$ cat src/rtl/thermal_encoder_stream.sv
// Streaming thermometer / one-hot pixel encoder: one pixel per cycle in, PIXELS_PER_WORD
// codes packed per output word, with frame-end flush and a sticky frame-length error.
module thermal_encoder_stream #(
    parameter int DATA_WIDTH      = 8,
    parameter int LEVELS          = 8,
    parameter int PIXELS_PER_WORD = 4,
    parameter int FRAME_PIXELS    = 784,
    localparam int OUT_WIDTH      = LEVELS * PIXELS_PER_WORD
) (
    input  logic                  clk,
    input  logic                  rst_n,
    input  logic                  in_valid,
    output logic                  in_ready,
    input  logic [DATA_WIDTH-1:0] pixel_in,
    input  logic                  in_last,
    input  logic                  mode,
    output logic                  out_valid,
    input  logic                  out_ready,
    output logic [OUT_WIDTH-1:0]  encoded_out,
    output logic                  out_last,
    output logic                  frame_err
);

    localparam int STEP   = (1 << DATA_WIDTH) / LEVELS;
    localparam int THR_W  = DATA_WIDTH + 1;
    localparam int SLOT_W = (PIXELS_PER_WORD > 1) ? $clog2(PIXELS_PER_WORD) : 1;
    localparam int CNT_W  = (FRAME_PIXELS > 1) ? $clog2(FRAME_PIXELS) : 1;

    logic [LEVELS-1:0]    ge;
    logic [LEVELS-1:0]    onehot;
    logic [LEVELS-1:0]    code;
    logic [OUT_WIDTH-1:0] pack_q;
    logic [OUT_WIDTH-1:0] merged;
    logic [SLOT_W-1:0]    slot_q;
    logic [CNT_W-1:0]     pix_cnt_q;
    logic                 accept;
    logic                 cnt_at_end;
    logic                 frame_end;
    logic                 word_done;

    // Handshake: a pixel moves on in_valid && in_ready, a word on out_valid && out_ready;
    // the output register only refills when empty or being drained this same cycle, and
    // encoded_out/out_last are held while out_valid && !out_ready.
    assign in_ready = !out_valid || out_ready;
    assign accept   = in_valid && in_ready;

    // Thresholds are compared one bit wider so k*STEP = 2^DATA_WIDTH can never match.
    always_comb begin
        ge = '0;
        for (int k = 0; k < LEVELS; k++) begin
            ge[k] = ({1'b0, pixel_in} >= THR_W'((k + 1) * STEP));
        end
    end

    // The thermometer vector is monotonic, so its top set bit alone is the one-hot code.
    assign onehot = ge & ~{1'b0, ge[LEVELS-1:1]};
    assign code   = mode ? onehot : ge;

    assign cnt_at_end = (pix_cnt_q == CNT_W'(FRAME_PIXELS - 1));
    assign frame_end  = in_last || cnt_at_end;
    assign word_done  = (slot_q == SLOT_W'(PIXELS_PER_WORD - 1)) || frame_end;

    always_comb begin
        merged = pack_q;
        merged[int'(slot_q) * LEVELS +: LEVELS] = code;
    end

    always_ff @(posedge clk or negedge rst_n) begin
        if (!rst_n) begin
            out_valid   <= 1'b0;
            encoded_out <= '0;
            out_last    <= 1'b0;
            frame_err   <= 1'b0;
            pack_q      <= '0;
            slot_q      <= '0;
            pix_cnt_q   <= '0;
        end else begin
            if (out_valid && out_ready) begin
                out_valid <= 1'b0;
            end
            if (accept) begin
                // A load on the same edge as a consume overrides the clear above.
                if (word_done) begin
                    out_valid   <= 1'b1;
                    encoded_out <= merged;
                    out_last    <= frame_end;
                    pack_q      <= '0;
                    slot_q      <= '0;
                end else begin
                    pack_q <= merged;
                    slot_q <= slot_q + 1'b1;
                end
                pix_cnt_q <= frame_end ? '0 : pix_cnt_q + 1'b1;
                if (in_last != cnt_at_end) begin
                    frame_err <= 1'b1;
                end
            end
        end
    end

endmodule

$ cat config.mk
export PLATFORM = ihp-sg13g2
export DESIGN_NAME = thermal_encoder_stream
export DESIGN_NICKNAME = d
export VERILOG_FILES = /design/src/rtl/thermal_encoder_stream.sv
export SDC_FILE = /design/constraint.sdc
export NUM_CORES = 1
export LEC_CHECK = 0
export BUFFER_PORTS_ARGS = -buffer_cell sg13g2_buf_2
export CAP_MARGIN = 20
export CORE_ASPECT_RATIO = 0.7
export CORE_MARGIN = 20
export CORE_UTILIZATION = 50
export DETAILED_ROUTE_END_ITERATION = 16
export GPL_TIMING_DRIVEN = 0
export HOLD_SLACK_MARGIN = 0.06
export PLACE_DENSITY = 0.72
export SLEW_MARGIN = 30
export SYNTH_ARGS = -nofsm -noshare
export SYNTH_HDL_FRONTEND = slang
export SYNTH_SLANG_ARGS = --single-unit
$ cat constraint.sdc
create_clock -name clk -period 1.35 [get_ports clk]
set_input_delay 0.0675 -clock clk [delete_from_list [all_inputs] [get_ports clk]]
set_output_delay 0.0675 -clock clk [all_outputs]
set_load 0.02 [all_outputs]
==> results of run 1 <==
==> area by class of cell <==
class	count	area, sq um
plain buffers	22	288
clock buffers	17	749
clock inverters	1	5.44
fillers	641	4480
inverters	15	81.6
multi-input cells	238	2580
flip-flops and latches	79	3880
repair buffers	94	1040
==> worst paths after layout <==
path | start | to | depth (start not counted)
min in group asynchronous | rst_n | pack_q[23] | 2
setup reg to reg | pix_cnt_q[5] | encoded_out[24] | 9
max in group asynchronous | rst_n | encoded_out[23] | 4
hold / removal | in_valid | pix_cnt_q[1] | 4
hold reg to reg | pack_q[31] | pack_q[31] | 1
setup / recovery | pix_cnt_q[5] | encoded_out[24] | 9
==> kinds of logic (layout without fill, tap and decap cells) <==
family,Yosys count,after routing,share of synthesized area (%)
mux,32,32,8.60
flops,79,79,57.3
simple gates,123,123,16.7
compound gates,75,75,11.2
buf+inv,37,149,4.51
xor+xnor,8,8,1.72
==> power groups by stage <==
stage          clock network [mW]  logic (mW)  registers, mW
6_report                     2.53        1.18           3.78
2_1_floorplan                   0       0.525           3.91
5_1_grt                      2.63        1.28           3.81
3_3_place_gp                    0       0.979           3.81
4_1_cts                      2.54        1.12           3.78
3_5_place_dp                    0        1.04           3.82
==> routing by layer <==
metal   vias up  share of wire (%)  GRT usage, %
Metal5        -               0.19             0
Metal4        4                1.2             0
Metal3       51                 48          12.9
Metal2     1393                 51          16.5
Metal1     1523                  -             -
==> critical path, stage by stage (launching register included) <==
cell	delay [ps]
dfrbpq_2	190
nor4_2	170
nand4_1	150
buf_4	120
buf_16	80
a21oi_2	110
buf_8	120
buf_16	70
buf_16	70
mux2_1	160
==> registers in the layout, summed over array words and instances, names as in the netlist <==
signal	cells
encoded_out	32
pack_q	32
pix_cnt_q	10
slot_q	2
frame_err	1
out_last	1
out_valid	1
==> stage by stage <==
stage | hold slack (ps) | instances
2_1_floorplan | 165 | 354
3_3_place_gp | 265 | 397
3_5_place_dp | 267 | 429
4_1_cts | 81.2 | 457
5_1_grt | 95.0 | 466
6_report | 93.2 | 466
==> cells in the mapped netlist (2+ instances only) <==
cell type / number / area [sq um]
a21o_1: 17 / 216
a21oi_1: 5 / 45.4
a21oi_2: 2 / 29.0
and2_1: 4 / 36.3
and4_1: 2 / 29.0
buf_1: 14 / 102
buf_2: 4 / 36.3
buf_8: 3 / 70.8
dfrbpq_1: 79 / 3870
inv_1: 15 / 81.6
mux2_1: 32 / 581
nand2_1: 36 / 261
nand2b_1: 5 / 45.4
nand3_1: 6 / 54.4
nand3b_1: 5 / 63.5
nand4_1: 6 / 65.3
nor2_1: 10 / 72.6
nor2b_1: 13 / 118
nor3_1: 16 / 145
nor4_1: 9 / 98.0
o21ai_1: 50 / 454
or2_1: 4 / 36.3
or4_1: 3 / 43.5
xnor2_1: 7 / 102
==> timing repair <==
item,CTS,global route
endpoints found under the hold margin,1,0
setup endpoints to repair,68,62
hold buffers,1,0
setup buffers,9,9
gates resized for setup,24,22
pin swaps,4,6
cloned,0,0
==> cells in the final DEF (no fill, tap or decap), types with 9 or more instances in the layout <==
| cell type | n |
|---|---|
| nor4_1 | 9 |
| a21o_1 | 17 |
| nand2_1 | 36 |
| buf_2 | 53 |
| buf_16 | 23 |
| inv_1 | 16 |
| dfrbpq_1 | 71 |
| buf_1 | 46 |
| nor3_1 | 16 |
| nor2b_1 | 12 |
| nor2_1 | 10 |
| o21ai_1 | 50 |
| mux2_1 | 32 |
==> key figures, run 1 <==
Pwr
  – Comb pwr share: 15.8%
  – PwrDens: 869 nW/um^2
  – Psw: 1.52 mW
  – Leakage: 347 nW
  – Sw Ratio: 20.3%
  – Peak VDD IR: 10.9 mV
  – Pint: 5.97 mW
  – Clk pwr share: 33.7%
  – Share of power burned in registers: 50.4%
  – Total power: 7.49 mW

Die
  – Initial Util: 51.5%
  – I/O pin total: 50
  – Die H: 137 um
  – Die area: 24600 sq um
  – Width of the die: 179 um
  – Tap cell instance count: 0
  – CORE AREA: 13100 sq um
  – Row cnt: 25

Global route
  – Initial antenna violation count: 0
  – Remaining Overflow, GRT: 0
  – First-pass GRT wire length: 20400 um
  – Pin count of the biggest net entering global routing: 17
  – Vias in the first global route: 3090
  – All-Layer GR Usage: 7.28%

Drt
  – Vias per cell: 6.38
  – Metal3 Routed Length: 6500 um
  – Wire per inst: 29.0 um
  – Initial DRC Count: 159
  – DR WL Metal4: 163 um
  – Final ANT Viol Nets: 0
  – 1st-pass router iterations: 4
  – Via count: 2971
  – Drt total wl: 13500 um
  – Wl on Metal2: 6840 um
  – # DRC: 0

Worst hold path
  – Hold Path Class: in2reg

Synthesis
  – Synth unique cells: 31
  – Synthesized Nets: 368
  – Synth Cell Area: 6750 sq um
  – Syn. warnings: 1
  – Syn Area/Cell: 19.1 sq um
  – Register bit total from synthesis: 79
  – Top_reg_cell synth: dfrbpq_1
  – Register area share after synthesis: 57.3%
  – Cells after Synth: 354

Critical path
  – WS Path Type: reg2reg
  – CP endpoint kind: flip-flop
  – Critical Path Fanout Max: 8
  – CP arrival: 1530 ps
  – Critical Path RT: 1520 ps
  – Crit start category: flip-flop
  – Worst reg-to-reg setup slack: -10 ps

Finish
  – Layout cell share with drive strength beyond 1: 21.2%
  – Diodes inserted: 0
  – # nets final: 481
  – Cell area after layout: 8630 sq um
  – Area grow syn2layout: 27.8%
  – Fin util: 65.8%

Status
  – Failing checks: max-fanout violations, negative setup slack
  – Status: finished with violations

Clock tree
  – CTS Buf Count: 17
  – Worst-path clk slew: 30 ps
  – Clock Latency Late Sink: 290 ps
  – Htree depth: 4
  – Clk root buf: buf_8
  – TritonCTS Sinks: 79
  – CTS tree: done
  – Clock buffer depth: 2

STA
  – Final Skew: 7.20 ps
  – Setup TNS Final: -57.2 ps
  – Max-slew violations: 0
  – Pins over their fanout limit: 1
  – Fin worst setup slack: -12.7 ps
  – Final-report setup violation count: 12
  – Slew HR: 78.7%
  – Period minus WS final: 1360 ps
  – RSZ-0062 raised after global routing: true
  – Tcrit/Tclk final: 101%
  – Highest clock rate: 734 MHz
  – Endpoints failing hold: 0
  – Worst-Margin Slew: 535 ps

Place
  – Pre-CTS WS: -429 ps
  – Area of placed instances: 7380 sq um
  – Detailed placer's ending HPWL: 9490 um
  – GPL Wtd Cong: 0.479
  – Input/output buffers: 43

Flow run
  – Max-cap viol count: 0
(Power assumes the default switching activity.)
==> run 2: changes to the inputs <==
--- a/config.mk
+++ b/config.mk
@@ -11,4 +11,5 @@
 export CORE_MARGIN = 20
 export CORE_UTILIZATION = 50
+export CTS_CLUSTER_DIAMETER = 80
 export DETAILED_ROUTE_END_ITERATION = 16
 export GPL_TIMING_DRIVEN = 0
==> constraint.sdc (replaced) <==
create_clock -name clk -period 1.35 [get_ports clk]
set_input_delay 0.0675 -clock clk [delete_from_list [all_inputs] [get_ports clk]]
set_output_delay 0.0675 -clock clk [all_outputs]
set_load 0.1 [all_outputs]
==> run 2 against run 1 <==
Total power rose by 11%. Fmax fell by 1.8%. Sequential cell count did not move. Non-clock buffer count rose by 2. Sequential share of layout area fell by 0.63 points. Via count rose by 1.4%. Clock-buffer cell count rose by 14. Wire length rose by 2.6%. Highest routed layer unchanged. Cell count rose by 3.4%. The flow still finishes with violations (max-fanout violations, negative setup slack).
==> key figures, run 2 (synthesized netlist as in run 1, its figures left out) <==
Status
  – Status: finished with violations
  – Failing checks: max-fanout violations, negative setup slack

Critical path
  – Crit-path max cell delay: 190 ps
  – CP arrival: 1560 ps
  – CP cell instances: and4_1, nand4_1, buf_4, buf_16, a21oi_2, buf_2, buf_16, mux2_1
  – Crit start category: flip-flop
  – Worst path top cell family by delay: buffers and inverters
  – CP endpoint kind: flip-flop
  – Worst path bufs/invs: 4
  – Slowest cell on crit path: dfrbpq_2
  – WS Path Type: reg2reg
  – Critical Path Fanout Max: 8
  – Most used cell, CP: buf_16
  – Critical Path RT: 1520 ps

Drt
  – Via count: 3014
  – Final ANT Viol Nets: 0
  – Initial DRC Count: 186
  – # DRC: 0
  – Drt total wl: 13900 um
  – Vias per cell: 6.25
  – 1st-pass router iterations: 4
  – Wire per inst: 28.8 um

Pwr
  – Peak VDD IR: 12.1 mV
  – Pint: 6.11 mW
  – Leakage: 345 nW
  – PwrDens: 949 nW/um^2
  – Sw Ratio: 26.5%
  – Psw: 2.20 mW
  – Share of power burned in registers: 45.6%
  – Comb pwr share: 22.2%
  – Clk pwr share: 32.2%

Die
  – Tap cell instance count: 0
  – Row cnt: 25
  – Initial Util: 51.5%
  – I/O pin total: 50
  – Die area: 24600 sq um
  – CORE AREA: 13100 sq um
  – Width of the die: 179 um
  – Die H: 137 um

STA
  – Highest clock rate: 721 MHz
  – Slew HR: 75.5%
  – Period minus WS final: 1390 ps
  – Max-slew violations: 0
  – RSZ-0062 raised after global routing: true
  – Setup TNS Final: -236 ps
  – Endpoints failing hold: 0
  – Final hold slack: 93.9 ps
  – Final-report setup violation count: 19
  – Worst-Margin Slew: 615 ps
  – Final Skew: 6.73 ps
  – Pins over their fanout limit: 1
  – Fin worst setup slack: -37.3 ps
  – Tcrit/Tclk final: 103%

Place
  – GPL Wtd Cong: 0.482
  – Pre-CTS WS: -470 ps
  – Input/output buffers: 43
  – Detailed placer's ending HPWL: 9640 um

Clock tree
  – Worst-path clk slew: 30 ps
  – TritonCTS Sinks: 79
  – CTS tree: done
  – Clock buffer depth: 2
  – Clk root buf: buf_8
  – Htree depth: 4
  – CTS Buf Count: 17
  – Clock Latency Late Sink: 290 ps

Finish
  – Commonest non-fill, non-tap cell in the layout: dfrbpq_1
  – Diodes inserted: 0
  – Area grow syn2layout: 29.6%
  – Commonest cells after routing, fill and taps aside: dfrbpq_1, buf_1, buf_2
  – Layout cell share with drive strength beyond 1: 21.6%
  – # nets final: 483
  – Biggest regs: encoded_out (32), pack_q (32), pix_cnt_q (10)
  – Fin util: 66.8%

Global route
  – Vias in the first global route: 3221
  – First-pass GRT wire length: 21100 um
  – All-Layer GR Usage: 7.52%
  – Pin count of the biggest net entering global routing: 17
  – Remaining Overflow, GRT: 0
  – Initial antenna violation count: 0

Worst hold path
  – Hold Path Class: in2reg

Flow run
  – Max-cap viol count: 0
run 2: final cells by class:
cell class / count / area (sq um)
clock inverters: 1 / 5.44
flip-flops and latches: 79 / 3890
repair buffers: 97 / 1070
clock buffers: 31 / 851
multi-input cells: 238 / 2600
fillers: 610 / 4350
inverters: 15 / 87.1
plain buffers: 21 / 259
run 2: routing by layer:
layer	vias to the layer above	wire (um)	global-route usage [%]
Metal5	-	13	0
Metal4	2	250	0
Metal3	52	6270	12.8
Metal2	1421	7350	17.7
Metal1	1539	-	-
run 2: path summary, 6_finish.rpt:
| check | startpoint | to | slack (ps) | cells past startpoint |
|---|---|---|---|---|
| setup / recovery | pix_cnt_q[2] | encoded_out[29] | -40 | 8 |
| hold / removal | in_valid | slot_q[1] | 90 | 4 |
| min in group asynchronous | rst_n | slot_q[1] | 120 | 2 |
| setup reg to reg | pix_cnt_q[2] | encoded_out[29] | -40 | 8 |
| max in group asynchronous | rst_n | encoded_out[2] | 760 | 4 |
| hold reg to reg | pack_q[31] | pack_q[31] | 270 | 1 |
run 2: worst min-delay path, delay by kind of cell:
family	cells	cell delay [ps]
xor gates and xnor gates	1	80
buffers and inverters	1	90
and+or+nand+nor	2	110
run 2: power groups by stage:
stage               sequential (mW)  clock [mW]  combinational, mW
floorplan                      4.53           0              0.538
global placement               3.81           0               1.61
detailed placement             3.83           0               1.67
CTS                            3.79        2.70               1.76
global route                   3.81        2.80               1.94
finish                         3.79        2.68               1.84
run 2: what timing repair did:
action                                  4_1_cts  5_1_grt
setup buffers                                10       11
hold endpoints to repair                      1        0
pin swaps                                     4        3
hold buffers                                  1        0
resized for setup                            36       16
endpoints found under the setup margin       68       56
run 2: per-stage QoR:
stage	area [sq um]	instances	total power [mW]
final	8750	482	8.31
after global routing	8750	482	8.55
after CTS	8480	471	8.26
after detailed placement	7380	429	5.50
after global placement	7150	397	5.42
after floorplan	6760	354	5.07
==> run 3: changes to the inputs <==
Settings changed: CORE_UTILIZATION 50 to 57, CTS_BUF_LIST set to sg13g2_buf_4 sg13g2_buf_8 sg13g2_buf_16, PLACE_DENSITY 0.72 to 0.81.
==> run 3 against run 2 <==
The flow finishes with violations (max-fanout violations). Via count increased by 5.9%. Worst setup slack improved by 39 ps. Clock-buffer cell count down 14. Sequential cell count stayed put. Sequential share of layout area decreased by 0.55 points. Total power is 0.37% lower. Non-clock buffer count increased by 7. Die area shrank 9.2%. Cell count up 1.5%. Core utilization increased by 12 points. Register-to-register slack better by 40 ps. Largest power group unchanged. Highest routed layer is now Metal4.
==> key figures, run 3 (synthesized netlist as in run 1, its figures left out) <==
Drt
  – # DRC: 0
  – Wl on Metal2: 6910 um
  – Initial DRC Count: 169
  – Via count: 3193
  – Highest routed layer: Metal4
  – Metal3 Routed Length: 6700 um
  – DR WL Metal4: 745 um
  – Final ANT Viol Nets: 0
  – Wire per inst: 29.4 um
  – Drt total wl: 14400 um
  – 1st-pass router iterations: 4
  – Vias per cell: 6.53

STA
  – RSZ-0062 raised after global routing: true
  – Period minus WS final: 1350 ps
  – Endpoints failing hold: 0
  – Slew HR: 79.1%
  – Tcrit/Tclk final: 99.9%
  – Max-slew violations: 0
  – Final Skew: 17.4 ps
  – Worst-Margin Slew: 525 ps
  – Setup TNS Final: 0 ps
  – Final-report setup violation count: 0
  – Highest clock rate: 742 MHz
  – Pins over their fanout limit: 1

Die
  – Width of the die: 170 um
  – Die area: 22300 sq um
  – Initial Util: 59.9%
  – Die H: 131 um
  – CORE AREA: 11300 sq um
  – I/O pin total: 50
  – Tap cell instance count: 0
  – Row cnt: 23

Pwr
  – Sw Ratio: 26.8%
  – Comb pwr share: 22.2%
  – Share of power burned in registers: 45.8%
  – Peak VDD IR: 9.92 mV
  – PwrDens: 934 nW/um^2
  – Total power: 8.27 mW
  – Leakage: 233 nW
  – Pint: 6.06 mW
  – Psw: 2.22 mW
  – Clk pwr share: 32.1%

Finish
  – Layout cell share with drive strength beyond 1: 21.1%
  – Fin util: 78.7%
  – Diodes inserted: 0
  – Area grow syn2layout: 31.2%
  – Biggest regs: encoded_out (32), pack_q (32), pix_cnt_q (10)
  – Cell area after layout: 8860 sq um
  – # nets final: 490
  – Commonest non-fill, non-tap cell in the layout: dfrbpq_1
  – Final Non-Filler Cells: 489
  – Commonest cells after routing, fill and taps aside: dfrbpq_1, buf_2, o21ai_1

Global route
  – Vias in the first global route: 3266
  – Initial antenna violation count: 0
  – Pin count of the biggest net entering global routing: 17
  – Remaining Overflow, GRT: 0
  – All-Layer GR Usage: 8.55%
  – First-pass GRT wire length: 21400 um

Clock tree
  – Htree depth: 4
  – Clock buffer depth: 2
  – Clk root buf: buf_4
  – TritonCTS Sinks: 79
  – Clock Latency Late Sink: 470 ps
  – CTS Buf Count: 17
  – CTS tree: done
  – Worst-path clk slew: 40 ps

Place
  – Placed Instances: 429
  – Area of placed instances: 7380 sq um
  – Input/output buffers: 43
  – GPL Wtd Cong: 0.503
  – Detailed placer's ending HPWL: 9700 um

Status
  – Status: finished with violations
  – Failing checks: max-fanout violations

Critical path
  – WS Path Type: reg2reg
  – CP endpoint kind: flip-flop
  – Critical Path RT: 1680 ps
  – CP arrival: 1680 ps
  – Crit start category: flip-flop
  – Critical Path Fanout Max: 8

Worst hold path
  – Hold Path Class: reg2reg

Flow run
  – Max-cap viol count: 0
run 3: layer usage:
layer	vias up	track usage, %
Metal1	1555	-
Metal2	1518	20.0
Metal3	120	14.6
Metal4	0	0.0812
Metal5	-	0
run 3: what timing repair did:
action	in CTS	in global routing
endpoints found under the setup margin	68	58
endpoints found under the hold margin	36	0
gates resized for setup	27	24
hold buffers	11	0
pin swaps	5	4
setup buffers	9	9
run 3: stage by stage:
stage / hold slack [ps] / setup slack, ps
after floorplan: 165 / 26.8
after global placement: 264 / 2.65
after detailed placement: 268 / -446
after CTS: 258 / 0.347
after global routing: 275 / -52.1
final: 278 / 1.64
run 3: final cells by class:
class                   count  area [sq um]
plain buffers              21           279
clock buffers              17           740
clock inverters            15          81.6
fillers                   428          2400
inverters                  15          87.1
multi-input cells         238          2590
flip-flops and latches     79          3890
repair buffers            104          1200
run 3: worst max-delay path: stages (launching register included):
cell	delay, ps
dfrbpq_2	190
nor4_2	170
nand4_1	150
buf_4	120
buf_16	70
a21oi_2	80
buf_8	120
buf_16	80
buf_16	70
mux2_1	160
run 3: power by group through the flow:
stage                     Combinational, mW  Clock, mW  Sequential (mW)
after floorplan                       0.538          0             4.53
after global placement                 1.60          0             3.81
after detailed placement               1.67          0             3.83
after CTS                              1.76       2.69             3.78
after global routing                   1.93       2.78             3.81
final                                  1.84       2.65             3.79
run 3: path summary, 6_finish.rpt:
check,from,end,slack [ps],depth (start not counted)
hold / removal,pack_q[27],pack_q[27],280,1
min in group asynchronous,rst_n,slot_q[1],360,3
hold reg to reg,pack_q[27],pack_q[27],280,1
setup reg to reg,pix_cnt_q[6],encoded_out[18],2,9
setup / recovery,pix_cnt_q[6],encoded_out[18],2,9
max in group asynchronous,rst_n,pix_cnt_q[4],400,5
